<file path="src/rtl/seg7_scan8.sv">
// seg7_scan8: time-multiplexed scanner for an 8-digit common-anode display.
// Holds a double-buffered 32-bit value and cycles through the digits. Each
// slot drives the digit's nibble to an external hex7seg decoder, together with
// active-low anode and decimal-point lines. Every slot opens with a short
// all-anodes-off window to suppress ghosting.
module seg7_scan8 #(
  parameter int unsigned DIV       = 12500,
  parameter int unsigned BLANK_CYC = 16
) (
  input  logic        clk,
  input  logic        rst_n,
  input  logic [31:0] data_in,
  input  logic        load,
  input  logic [7:0]  dp_in,
  input  logic [7:0]  digit_en,
  input  logic        lz_blank,
  output logic [3:0]  nibble_out,
  output logic [7:0]  an,
  output logic        dp_n,
  output logic        frame_done
);

  localparam int unsigned CW = (DIV > 1) ? $clog2(DIV) : 1;
  typedef logic [CW-1:0] cnt_t;
  localparam cnt_t CNT_MAX = cnt_t'(DIV - 1);
  localparam cnt_t BLANK   = cnt_t'(BLANK_CYC);

  // Scan state
  cnt_t        r_cnt;
  logic [2:0]  r_idx;

  // Double buffer
  logic [31:0] r_shadow_val;
  logic [7:0]  r_shadow_dp;
  logic        r_pend;
  logic [31:0] r_active_val;
  logic [7:0]  r_active_dp;

  // Registered outputs
  logic [3:0]  r_nibble;
  logic [7:0]  r_an;
  logic        r_dp_n;
  logic        r_frame_done;

  // Next-state / combinational
  logic        w_tick;
  logic        w_boundary;
  cnt_t        w_cnt_next;
  logic [2:0]  w_idx_next;
  logic [31:0] w_active_val_next;
  logic [7:0]  w_active_dp_next;
  logic [2:0]  w_msd;
  logic        w_vis;
  logic [7:0]  w_an_next;
  logic        w_dp_n_next;
  logic [3:0]  w_nibble_next;

  // Prescaler and digit index advance
  always_comb begin
    w_tick     = (r_cnt == CNT_MAX);
    w_boundary = w_tick && (r_idx == 3'd7);
    w_cnt_next = w_tick ? '0 : r_cnt + cnt_t'(1);
    w_idx_next = w_tick ? r_idx + 3'd1 : r_idx;
  end

  // Active value swaps only on a frame boundary; a load on the boundary
  // cycle bypasses the shadow so the newest value always wins.
  always_comb begin
    w_active_val_next = r_active_val;
    w_active_dp_next  = r_active_dp;
    if (w_boundary) begin
      if (load) begin
        w_active_val_next = data_in;
        w_active_dp_next  = dp_in;
      end else if (r_pend) begin
        w_active_val_next = r_shadow_val;
        w_active_dp_next  = r_shadow_dp;
      end
    end
  end

  // Most significant non-zero digit of the value about to be displayed
  always_comb begin
    w_msd = '0;
    for (int unsigned k = 1; k < 8; k++) begin
      if (w_active_val_next[4*k +: 4] != 4'h0) begin
        w_msd = 3'(k);
      end
    end
  end

  // Output decode from next-state so outputs line up with the scan state
  always_comb begin
    w_nibble_next = w_active_val_next[4*w_idx_next +: 4];
    w_vis         = digit_en[w_idx_next] && !(lz_blank && (w_idx_next > w_msd));
    w_an_next     = '1;
    if (w_vis && (w_cnt_next >= BLANK)) begin
      w_an_next[w_idx_next] = 1'b0;
    end
    w_dp_n_next = ~(w_active_dp_next[w_idx_next] && !w_an_next[w_idx_next]);
  end

  // Scan counter and digit index registers
  always_ff @(posedge clk or negedge rst_n) begin
    if (!rst_n) begin
      r_cnt <= '0;
      r_idx <= '0;
    end else begin
      r_cnt <= w_cnt_next;
      r_idx <= w_idx_next;
    end
  end

  // Shadow capture and pending flag
  always_ff @(posedge clk or negedge rst_n) begin
    if (!rst_n) begin
      r_shadow_val <= '0;
      r_shadow_dp  <= '0;
      r_pend       <= 1'b0;
    end else begin
      if (load) begin
        r_shadow_val <= data_in;
        r_shadow_dp  <= dp_in;
      end
      if (w_boundary) begin
        r_pend <= 1'b0;
      end else if (load) begin
        r_pend <= 1'b1;
      end
    end
  end

  // Active (displayed) value registers
  always_ff @(posedge clk or negedge rst_n) begin
    if (!rst_n) begin
      r_active_val <= '0;
      r_active_dp  <= '0;
    end else begin
      r_active_val <= w_active_val_next;
      r_active_dp  <= w_active_dp_next;
    end
  end

  // Output registers
  always_ff @(posedge clk or negedge rst_n) begin
    if (!rst_n) begin
      r_nibble     <= '0;
      r_an         <= '1;
      r_dp_n       <= 1'b1;
      r_frame_done <= 1'b0;
    end else begin
      r_nibble     <= w_nibble_next;
      r_an         <= w_an_next;
      r_dp_n       <= w_dp_n_next;
      r_frame_done <= w_boundary;
    end
  end

  assign nibble_out = r_nibble;
  assign an         = r_an;
  assign dp_n       = r_dp_n;
  assign frame_done = r_frame_done;

endmodule

</file>
<file path="config.mk">
export PLATFORM = ihp-sg13g2
export DESIGN_NAME = seg7_scan8
export DESIGN_NICKNAME = d
export VERILOG_FILES = /design/src/rtl/seg7_scan8.sv
export SDC_FILE = /design/constraint.sdc
export NUM_CORES = 1
export LEC_CHECK = 0
export BUFFER_PORTS_ARGS = -buffer_cell sg13g2_buf_4
export CORE_MARGIN = 17
export CORE_UTILIZATION = 60
export CTS_BUF_LIST = sg13g2_buf_8
export CTS_CLUSTER_SIZE = 7
export DETAILED_ROUTE_END_ITERATION = 7
export PLACE_DENSITY = 0.84
export REMOVE_ABC_BUFFERS = 1
export SLEW_MARGIN = 20
export SYNTH_ARGS = -nofsm -noshare
export SYNTH_HDL_FRONTEND = slang
export SYNTH_SLANG_ARGS = --single-unit
</file>
<file path="constraint.sdc">
create_clock -name clk -period 2.93 [get_ports clk]
set_clock_uncertainty 0.05 [all_clocks]
set_input_delay 0.1465 -clock clk [delete_from_list [all_inputs] [get_ports clk]]
set_output_delay 0.1465 -clock clk [all_outputs]
set_load 0.005 [all_outputs]
</file>
==> results.txt, run 1 <==
Core Region = 15800 sq um
worst endpoint required time = 2.98 ns
HP Class = primary input to register
syn_area_per_cell = 20.9 sq um
crit path kind = register to register
CTS resizes = 0
final setup fails = 0
CP peak stage delay = 0.39 ns
total clock sinks = 112
CTS buffer count = 17
Area contributors post-synth = dfrbpq_1 57%, mux2_1 17%, nand2_1 2.3%, a21oi_1 2.1%, nor2_1 2.0%
CP most frequent cell = o21ai_1
hold slack = 0.0717 ns
DR WL Metal3 = 7620 microns
cts hold-fix bufs = 0
Metal4 routed wirelength = 708 microns
Power per Cell Area = 272 nW/um^2
crit path from = r_cnt[7]
Final Max Tran Viols = 0
clock latency on the worst-skew pair = 0.23 ns
# Taps = 0
P_leak = 370 nW
startpoint types = register
total inserted antenna cells = 0
Final TNS setup = 0 ns
status = finished, violations left
commonest non-fill, non-tap cells in the layout = 112 x dfrbpq_1, 89 x mux2_1, 65 x buf_4, 43 x buf_1, 31 x nand2_1
Initial Utilization = 0.614
Worst R2R Start = r_cnt[7]
Worst-path clk slew = 0.03 ns
#FFs+latches synth = 112
Filler cells = 679
CTS tree = done
Max Clk Rate = 429 MHz
clock share of power = 0.255
fin cells = 562
Design Area, Final = 11100 sq um
crit share post-route = 0.795
Final min period = 2.33 ns
drt total wl = 17200 microns
Post-DP HPWL = 13400 microns
crit path DAT = 2.38 ns
sequential area share after synthesis = 0.566
setup bufs post-CTS = 0
area delta synth->final = 14.9%
Slew HR = 0.829
grt ovf = 0
Final WS setup = 0.599 ns
vias in the first global route = 4070
crit path cell chain = nand4_1 > nor4_2 > and2_1 > xnor2_1 > inv_2 > a221oi_1 > o21ai_1 > o21ai_1 > a21oi_1
RePlAce Congestion = 0.487
gr usage total = 0.0923
Root Driver = buf_8
initial antenna violation count = 0
hold path startpoint = data_in[28]
Place WS = 0.662 ns
Gate power share = 0.046
crit end category = register
P_int = 0.00260 W
max-fanout violation count = 1
post-DR wirelength/cell = 30.7 microns
commonest non-fill, non-tap cell in the layout = dfrbpq_1
DRC errors left = 0
share of layout cells above drive strength 1 = 0.153
1st-iter DRT viols = 250
Max Cap Violations = 0
port bufs = 65
io pins = 66
clk buf depth = 2
share of the synthesized area in the top cell type = 0.566
Cells after Synth = 463
H-tree depth = 4
Net Sw Frac = 0.140
first-pass GRT wire length = 27300 microns
synth warn = 1
switching power of the nets = 0.000422 W
antenna-violating nets left = 0
post-DR vias/cell = 6.89
dpl cells = 545
DRT Pass-1 Iters = 4
nets@finish = 616
Metal2 wire length = 8880 microns
Post-Place Cell Area = 10700 sq um
largest net degree at the start of global routing = 17
final hold viol count = 0
failing checks = max-fanout violations
VDD IR max = 0.00357 V
sequential power share = 0.699
slowest CP cell = xnor2_1
mapped cell area = 9700 sq um
Netlist cell types = 31
Die W = 161 microns
die area = 26000 sq um
Synth area leader = dfrbpq_1
via count = 3871
RSZ-0062 raised after global routing = false
Die Y = 161 microns
Slew @ Worst Pin = 0.429 ns
Cell Rows = 33
Crit Path Max Fanout = 7
==> final cells by class <==
class,count,area [sq um],share of cell area
Timing Repair Buffer,109,1260,0.113
Clock buffer,17,401,0.0360
Multi-Input combinational cell,306,3890,0.349
Inverter,18,99.8,0.00895
Sequential cell,112,5490,0.492
==> critical path: cells and delay by family (launching register included) <==
kind                   cells  cell delay (ns)
buffers and inverters      1             0.17
AND/OR/NAND/NOR            3             0.87
flip-flops                 1             0.23
AO/OA/AOI/OAI              4             0.48
XOR/XNOR                   1             0.39
==> synthesized netlist by cell type (all sizes together) <==
master,count
or4,2
nor2b,5
nor3,7
o21ai,18
mux2,89
nand3b,1
nor2,27
a21o,6
buf,27
nand2,31
and4,5
xnor2,10
a221oi,8
inv,18
a22oi,5
nor4,16
dfrbpq,112
a21oi,22
xor2,5
nand4,2
or3,1
and3,4
and2,10
mux4,5
or2,6
nand2b,7
nand3,14
==> layer usage <==
metal | track usage | share of wire
Metal5 | 0 | 0.0021
Metal2 | 0.236 | 0.52
Metal4 | 0.00192 | 0.041
Metal3 | 0.142 | 0.44
==> cell families after synthesis <==
family,share of synthesized area
buf+inv,0.0329
mux,0.186
xor+xnor,0.0224
flops,0.566
simple gates,0.130
compound gates,0.0628
==> metrics by stage <==
stage	utilization	total power (W)
2_1_floorplan	-	0.00219
3_3_place_gp	0.680	0.00227
3_5_place_dp	0.680	0.00227
4_1_cts	0.705	0.00304
5_1_grt	0.705	0.00310
6_report	0.705	0.00303
==> power by group through the flow <==
| stage | combinational (W) | clock [W] | sequential [W] |
|---|---|---|---|
| 2_1_floorplan | 0.0000519 | 0 | 0.00213 |
| 3_3_place_gp | 0.000135 | 0 | 0.00213 |
| 3_5_place_dp | 0.000138 | 0 | 0.00214 |
| 4_1_cts | 0.000141 | 0.000782 | 0.00212 |
| 5_1_grt | 0.000152 | 0.000829 | 0.00212 |
| 6_report | 0.000140 | 0.000771 | 0.00212 |
==> worst paths after layout <==
path	to	slack (ns)	cells after the start
max in group asynchronous	r_active_dp[1]	1.97	4
setup reg to reg	dp_n	0.60	9
min in group asynchronous	r_shadow_val[19]	0.08	1
hold / removal	r_shadow_val[28]	0.07	2
hold reg to reg	r_cnt[0]	0.25	1
setup / recovery	dp_n	0.60	9
==> sequential cells by signal, summed over array words and instances, names as in the netlist <==
name          cells
r_active_val     32
r_shadow_val     32
r_cnt            14
an                8
r_active_dp       8
r_shadow_dp       8
nibble_out        4
r_idx             3
dp_n              1
frame_done        1
r_pend            1
Power figures use the tool's default switching activity.
==> run 2: changes to the inputs <==
--- a/config.mk
+++ b/config.mk
@@ -7,11 +7,11 @@
 export LEC_CHECK = 0
 export BUFFER_PORTS_ARGS = -buffer_cell sg13g2_buf_4
 export CORE_MARGIN = 17
-export CORE_UTILIZATION = 60
+export CORE_UTILIZATION = 59
 export CTS_BUF_LIST = sg13g2_buf_8
 export CTS_CLUSTER_SIZE = 7
 export DETAILED_ROUTE_END_ITERATION = 7
-export PLACE_DENSITY = 0.84
+export PLACE_DENSITY = 0.83
 export REMOVE_ABC_BUFFERS = 1
 export SLEW_MARGIN = 20
 export SYNTH_ARGS = -nofsm -noshare
==> constraint.sdc (replaced) <==
create_clock -name clk -period 2.4 [get_ports clk]
set_clock_uncertainty 0.05 [all_clocks]
set_input_delay 0.12 -clock clk [delete_from_list [all_inputs] [get_ports clk]]
set_output_delay 0.12 -clock clk [all_outputs]
set_load 0.005 [all_outputs]
==> results.txt, run 2 (synthesis gave the netlist of run 1 again) <==
vias in the first global route = 4109 (+0.96%)
reg2reg path depth = 11 (+2)
Root Driver = buf_8
Top Layer Used = Metal5
largest net degree at the start of global routing = 17 (unchanged)
fin cells = 569 (+1.2%)
drt total wl = 17200 microns (-0.22%)
hold slack = 0.0468 ns (-0.0249 ns)
Post-DP HPWL = 13500 microns (about the same)
Metal4 routed wirelength = 897 microns (+27%)
H-tree depth = 4 (unchanged)
Cell Rows = 33 (unchanged)
CP peak stage delay = 0.29 ns (-0.10 ns)
crit share post-route = 0.893 (+0.0973)
Core Region = 15900 sq um (+0.76%)
multi-input logic area = 3900 sq um (+0.28%)
commonest non-fill, non-tap cell in the layout = dfrbpq_1
# Taps = 0 (unchanged)
Top Registers = r_active_val (32), r_shadow_val (32), r_cnt (14)
Filler cells = 682 (+0.44%)
Die Y = 162 microns (+0.67%)
DRC errors left = 0 (unchanged)
crit end category = register
cts hold-fix bufs = 0 (unchanged)
status = finished, violations left
final hold viol count = 0 (unchanged)
Final TNS setup = 0 ns (unchanged)
area delta synth->final = 15.6%
worst endpoint required time = 2.42 ns (-0.56 ns)
grt ovf = 0 (unchanged)
final setup fails = 0 (unchanged)
crit path cell chain = nand4_1 > nor2_1 > nand3b_1 > buf_2 > buf_1 > buf_2 > mux2_1 > a221oi_1 > nand2b_1 > o21ai_1 > nor4_1
Die W = 162 microns (+0.67%)
Post-Place Cell Area = 10800 sq um (+0.30%)
Max Cap Violations = 0 (unchanged)
Final min period = 2.14 ns (-0.188 ns)
post-DR wirelength/cell = 30.2 microns (-1.4%)
clock latency on the worst-skew pair = 0.23 ns (about the same)
P_leak = 376 nW (+1.5%)
Worst-path clk slew = 0.03 ns (about the same)
total inserted antenna cells = 0 (unchanged)
dpl cells = 549 (+0.73%)
R2R Setup Slk = 0.26 ns (-0.34 ns)
nets@finish = 623 (+1.1%)
Metal2 wire length = 8780 microns (-1.2%)
Crit Path Max Fanout = 8 (+1)
CTS buffer count = 17 (unchanged)
max-fanout violation count = 1 (unchanged)
R2R Path End = an[1]
share of layout cells above drive strength 1 = 0.158 (+0.00515)
antenna-violating nets left = 0 (unchanged)
Worst R2R Start = r_cnt[7]
Register Area = 5490 sq um (unchanged)
VDD IR max = 0.00660 V (+85%)
HP Class = primary input to async pin
crit path DAT = 2.16 ns (-0.22 ns)
port bufs = 65 (unchanged)
clk buf depth = 2 (unchanged)
total clock sinks = 112 (unchanged)
Power per Cell Area = 328 nW/um^2 (+21%)
1st-iter DRT viols = 223 (-11%)
crit path kind = register to register
Design Area, Final = 11200 sq um (+0.60%)
first-pass GRT wire length = 27300 microns (unchanged)
initial antenna violation count = 0 (unchanged)
Slew @ Worst Pin = 0.391 ns (-0.0379 ns)
RePlAce Congestion = 0.481 (-1.2%)
RSZ-0062 raised after global routing = false
Final Max Tran Viols = 0 (unchanged)
DR WL Metal3 = 7500 microns (-1.5%)
DRT Pass-1 Iters = 4 (unchanged)
gr usage total = 0.0913 (-0.000994)
CTS tree = done
CP most frequent cell = buf_2
io pins = 66 (unchanged)
Max Clk Rate = 467 MHz (+8.8%)
slowest CP cell = nand4_1
commonest non-fill, non-tap cells in the layout = 112 x dfrbpq_1, 89 x mux2_1, 65 x buf_4, 47 x buf_1, 31 x nand2_1
Initial Utilization = 0.609 (-0.00461)
via count = 3923 (+1.3%)
Slew HR = 0.844 (+0.0151)
failing checks = max-fanout violations
crit path from = r_cnt[7]
die area = 26300 sq um (+1.3%)
startpoint types = register
post-DR vias/cell = 6.89 (about the same)
run 2: cell type report:
class                           count  area share
Clock buffer                       17      0.0358
Inverter                           18     0.00890
Multi-Input combinational cell    306       0.348
Sequential cell                   112       0.489
Timing Repair Buffer              116       0.118
run 2: worst max path at each step:
| stage | end | slack [ns] | cells past startpoint |
|---|---|---|---|
| final | an[1] | 0.26 | 11 |
| after global routing | an[1] | 0.1 | 11 |
| after CTS | an[1] | 0.16 | 10 |
| after detailed placement | an[1] | 0.17 | 10 |
| after global placement | dp_n | 0.28 | 9 |
| after floorplan | an[1] | -0.87 | 7 |
run 2: power breakdown:
group / total [W] / switching, W / internal [W]
clock: 0.000926 / 0.000410 / 0.000516
sequential: 0.00258 / 0.0000118 / 0.00257
combinational: 0.000170 / 0.0000780 / 0.0000922
total: 0.00368 / 0.000499 / 0.00318
run 2: per-layer routing:
metal,global-route usage,vias to the layer above
Metal1,-,1948
Metal3,0.138,126
Metal5,0,-
Metal2,0.236,1846
Metal4,0.00279,3
run 2: timing repair:
action | 4_1_cts | 5_1_grt
gates resized for setup | 0 | 1
endpoints found under the setup margin | 0 | 5
setup buffers | 0 | 3
run 2: critical path, delay by kind of cell (launching register included):
kind | cells | cell delay (ns)
buf+inv | 3 | 0.46
simple gates | 5 | 0.82
mux | 1 | 0.16
flops | 1 | 0.23
compound gates | 2 | 0.24
run 2: per-stage QoR:
step | power [W] | utilization | setup WS, ns
after global placement | 0.00277 | 0.677 | 0.285
after global routing | 0.00377 | 0.704 | 0.0976
after floorplan | 0.00267 | - | -0.865
after detailed placement | 0.00278 | 0.677 | 0.171
after CTS | 0.00369 | 0.702 | 0.158
final | 0.00368 | 0.704 | 0.257
==> run 3: changes to the inputs <==
--- a/config.mk
+++ b/config.mk
@@ -5,7 +5,8 @@
 export SDC_FILE = /design/constraint.sdc
 export NUM_CORES = 1
 export LEC_CHECK = 0
-export BUFFER_PORTS_ARGS = -buffer_cell sg13g2_buf_4
+export BUFFER_PORTS_ARGS = -buffer_cell sg13g2_buf_2
+export CAP_MARGIN = 20
 export CORE_MARGIN = 17
 export CORE_UTILIZATION = 59
 export CTS_BUF_LIST = sg13g2_buf_8
==> results.txt, run 3 (synthesis gave the netlist of run 1 again) <==
Final Core Density = 0.680 (-0.0239)
status = finished, violations left
Place WS = 0.185 ns (+0.0139 ns)
H-tree depth = 4 (unchanged)
Slew HR = 0.839 (-0.00507)
die area = 26300 sq um (unchanged)
nets@finish = 620 (-0.48%)
post-DR vias/cell = 6.86 (-0.52%)
share of layout cells above drive strength 1 = 0.154 (-0.00446)
CTS buffer count = 17 (unchanged)
total clock sinks = 112 (unchanged)
Metal2 wire length = 8940 microns (+1.8%)
1st-iter DRT viols = 255 (+14%)
hold path startpoint = data_in[28]
Post-DP HPWL = 13600 microns (+1.4%)
reg2reg path depth = 10 (-1)
Final Max Tran Viols = 0 (unchanged)
startpoint types = register
DRT Pass-1 Iters = 5 (+1)
Cell Rows = 33 (unchanged)
RSZ-0062 raised after global routing = false
hold slack = 0.0490 ns (+0.00222 ns)
Metal4 routed wirelength = 844 microns (-5.9%)
crit share post-route = 0.911 (+0.0181)
first-pass GRT wire length = 27600 microns (+1.2%)
gr usage total = 0.0928 (+0.00152)
Post-Place Cell Area = 10400 sq um (-3.3%)
Top Registers = r_active_val (32), r_shadow_val (32), r_cnt (14)
P_leak = 389 nW (+3.5%)
worst endpoint required time = 2.44 ns (+0.02 ns)
Initial Utilization = 0.609 (unchanged)
drt total wl = 17400 microns (+1.3%)
Die Y = 162 microns (unchanged)
vias in the first global route = 4074 (-0.85%)
io pins = 66 (unchanged)
clk buf depth = 2 (unchanged)
DR WL Metal3 = 7650 microns (+2.0%)
hold path endpoint = r_shadow_val[28]
final hold viol count = 0 (unchanged)
Root Driver = buf_8
via count = 3882 (-1.0%)
R2R Setup Slk = 0.21 ns (-0.04 ns)
CTS tree = done
HP Class = primary input to register
clock latency on the worst-skew pair = 0.23 ns (about the same)
crit path kind = register to register
VDD IR max = 0.0102 V (+54%)
Design Area, Final = 10800 sq um (-3.4%)
port bufs = 65 (unchanged)
Max Clk Rate = 457 MHz (-2.0%)
RePlAce Congestion = 0.482 (+0.31%)
# Taps = 0 (unchanged)
DRC errors left = 0 (unchanged)
commonest non-fill, non-tap cells in the layout = 112 x dfrbpq_1, 89 x mux2_1, 66 x buf_2, 47 x buf_1, 31 x nand2_1
crit end category = register
Hold Path Depth = 2
Slew @ Worst Pin = 0.404 ns (+0.0127 ns)
Crit Path Max Fanout = 8 (unchanged)
area delta synth->final = 11.7%
failing checks = max-fanout violations
total inserted antenna cells = 0 (unchanged)
Worst-path clk slew = 0.04 ns (about the same)
largest net degree at the start of global routing = 17 (unchanged)
initial antenna violation count = 0 (unchanged)
Worst R2R Start = r_cnt[7]
Final WS setup = 0.214 ns (-0.0434 ns)
max-fanout violation count = 1 (unchanged)
Power per Cell Area = 339 nW/um^2 (+3.4%)
post-DR wirelength/cell = 30.8 microns (+1.8%)
Final min period = 2.19 ns (+0.0434 ns)
commonest non-fill, non-tap cell in the layout = dfrbpq_1
crit path DAT = 2.23 ns (+0.07 ns)
grt ovf = 0 (unchanged)
Die W = 162 microns (unchanged)
Max Cap Violations = 0 (unchanged)
R2R Path End = dp_n
final setup fails = 0 (unchanged)
antenna-violating nets left = 0 (unchanged)
Core Region = 15900 sq um (unchanged)
-- run 3: layer usage --
| metal | global-route usage | vias to the layer above | part of all wire |
|---|---|---|---|
| Metal5 | 0 | - | 0 |
| Metal3 | 0.146 | 162 | 0.44 |
| Metal1 | - | 1942 | - |
| Metal4 | 0.00192 | 0 | 0.048 |
| Metal2 | 0.233 | 1778 | 0.51 |
-- run 3: layout make-up --
type / instances / area, sq um
Sequential cell: 112 / 5490
Fill cell: 710 / 5090
Multi-Input combinational cell: 306 / 3900
Timing Repair Buffer: 113 / 940
Clock buffer: 17 / 401
Inverter: 18 / 99.8
-- run 3: power breakdown --
group,internal [W],switching (W),total (W)
combinational,0.0000735,0.0000790,0.000153
sequential,0.00257,0.0000120,0.00258
clock,0.000517,0.000422,0.000939
-- run 3: critical path, stage by stage, from the launching register on --
cell and delay (ns):
dfrbpq_1 0.23, nand4_1 0.29, nor4_2 0.22, buf_1 0.19, buf_1 0.17, nand2_1 0.27
mux2_1 0.21, a22oi_1 0.07, o21ai_1 0.10, a22oi_1 0.10, a21oi_1 0.13
-- run 3: per-stage QoR --
step	total power, W	cells	TNS (ns)
6_report	0.00367	566	0
5_1_grt	0.00377	566	0
4_1_cts	0.00369	566	0
3_5_place_dp	0.00276	549	0
3_3_place_gp	0.00275	549	0
2_1_floorplan	0.00267	436	-19.13
-- run 3: how the worst max path moves through the flow --
stage / startpoint / to / cells after the start
CTS: r_cnt[7] / dp_n / 10
floorplan: r_idx[2] / an[1] / 7
finish: r_cnt[7] / dp_n / 10
global placement: r_cnt[7] / an[1] / 10
global route: r_cnt[7] / an[1] / 10
detailed placement: r_cnt[7] / dp_n / 10
-- run 3: repair_timing --
item                                    CTS  global route
setup buffers                             0             0
endpoints found under the setup margin    0             5
gates resized for setup                   0             1
hold buffers                              0             0
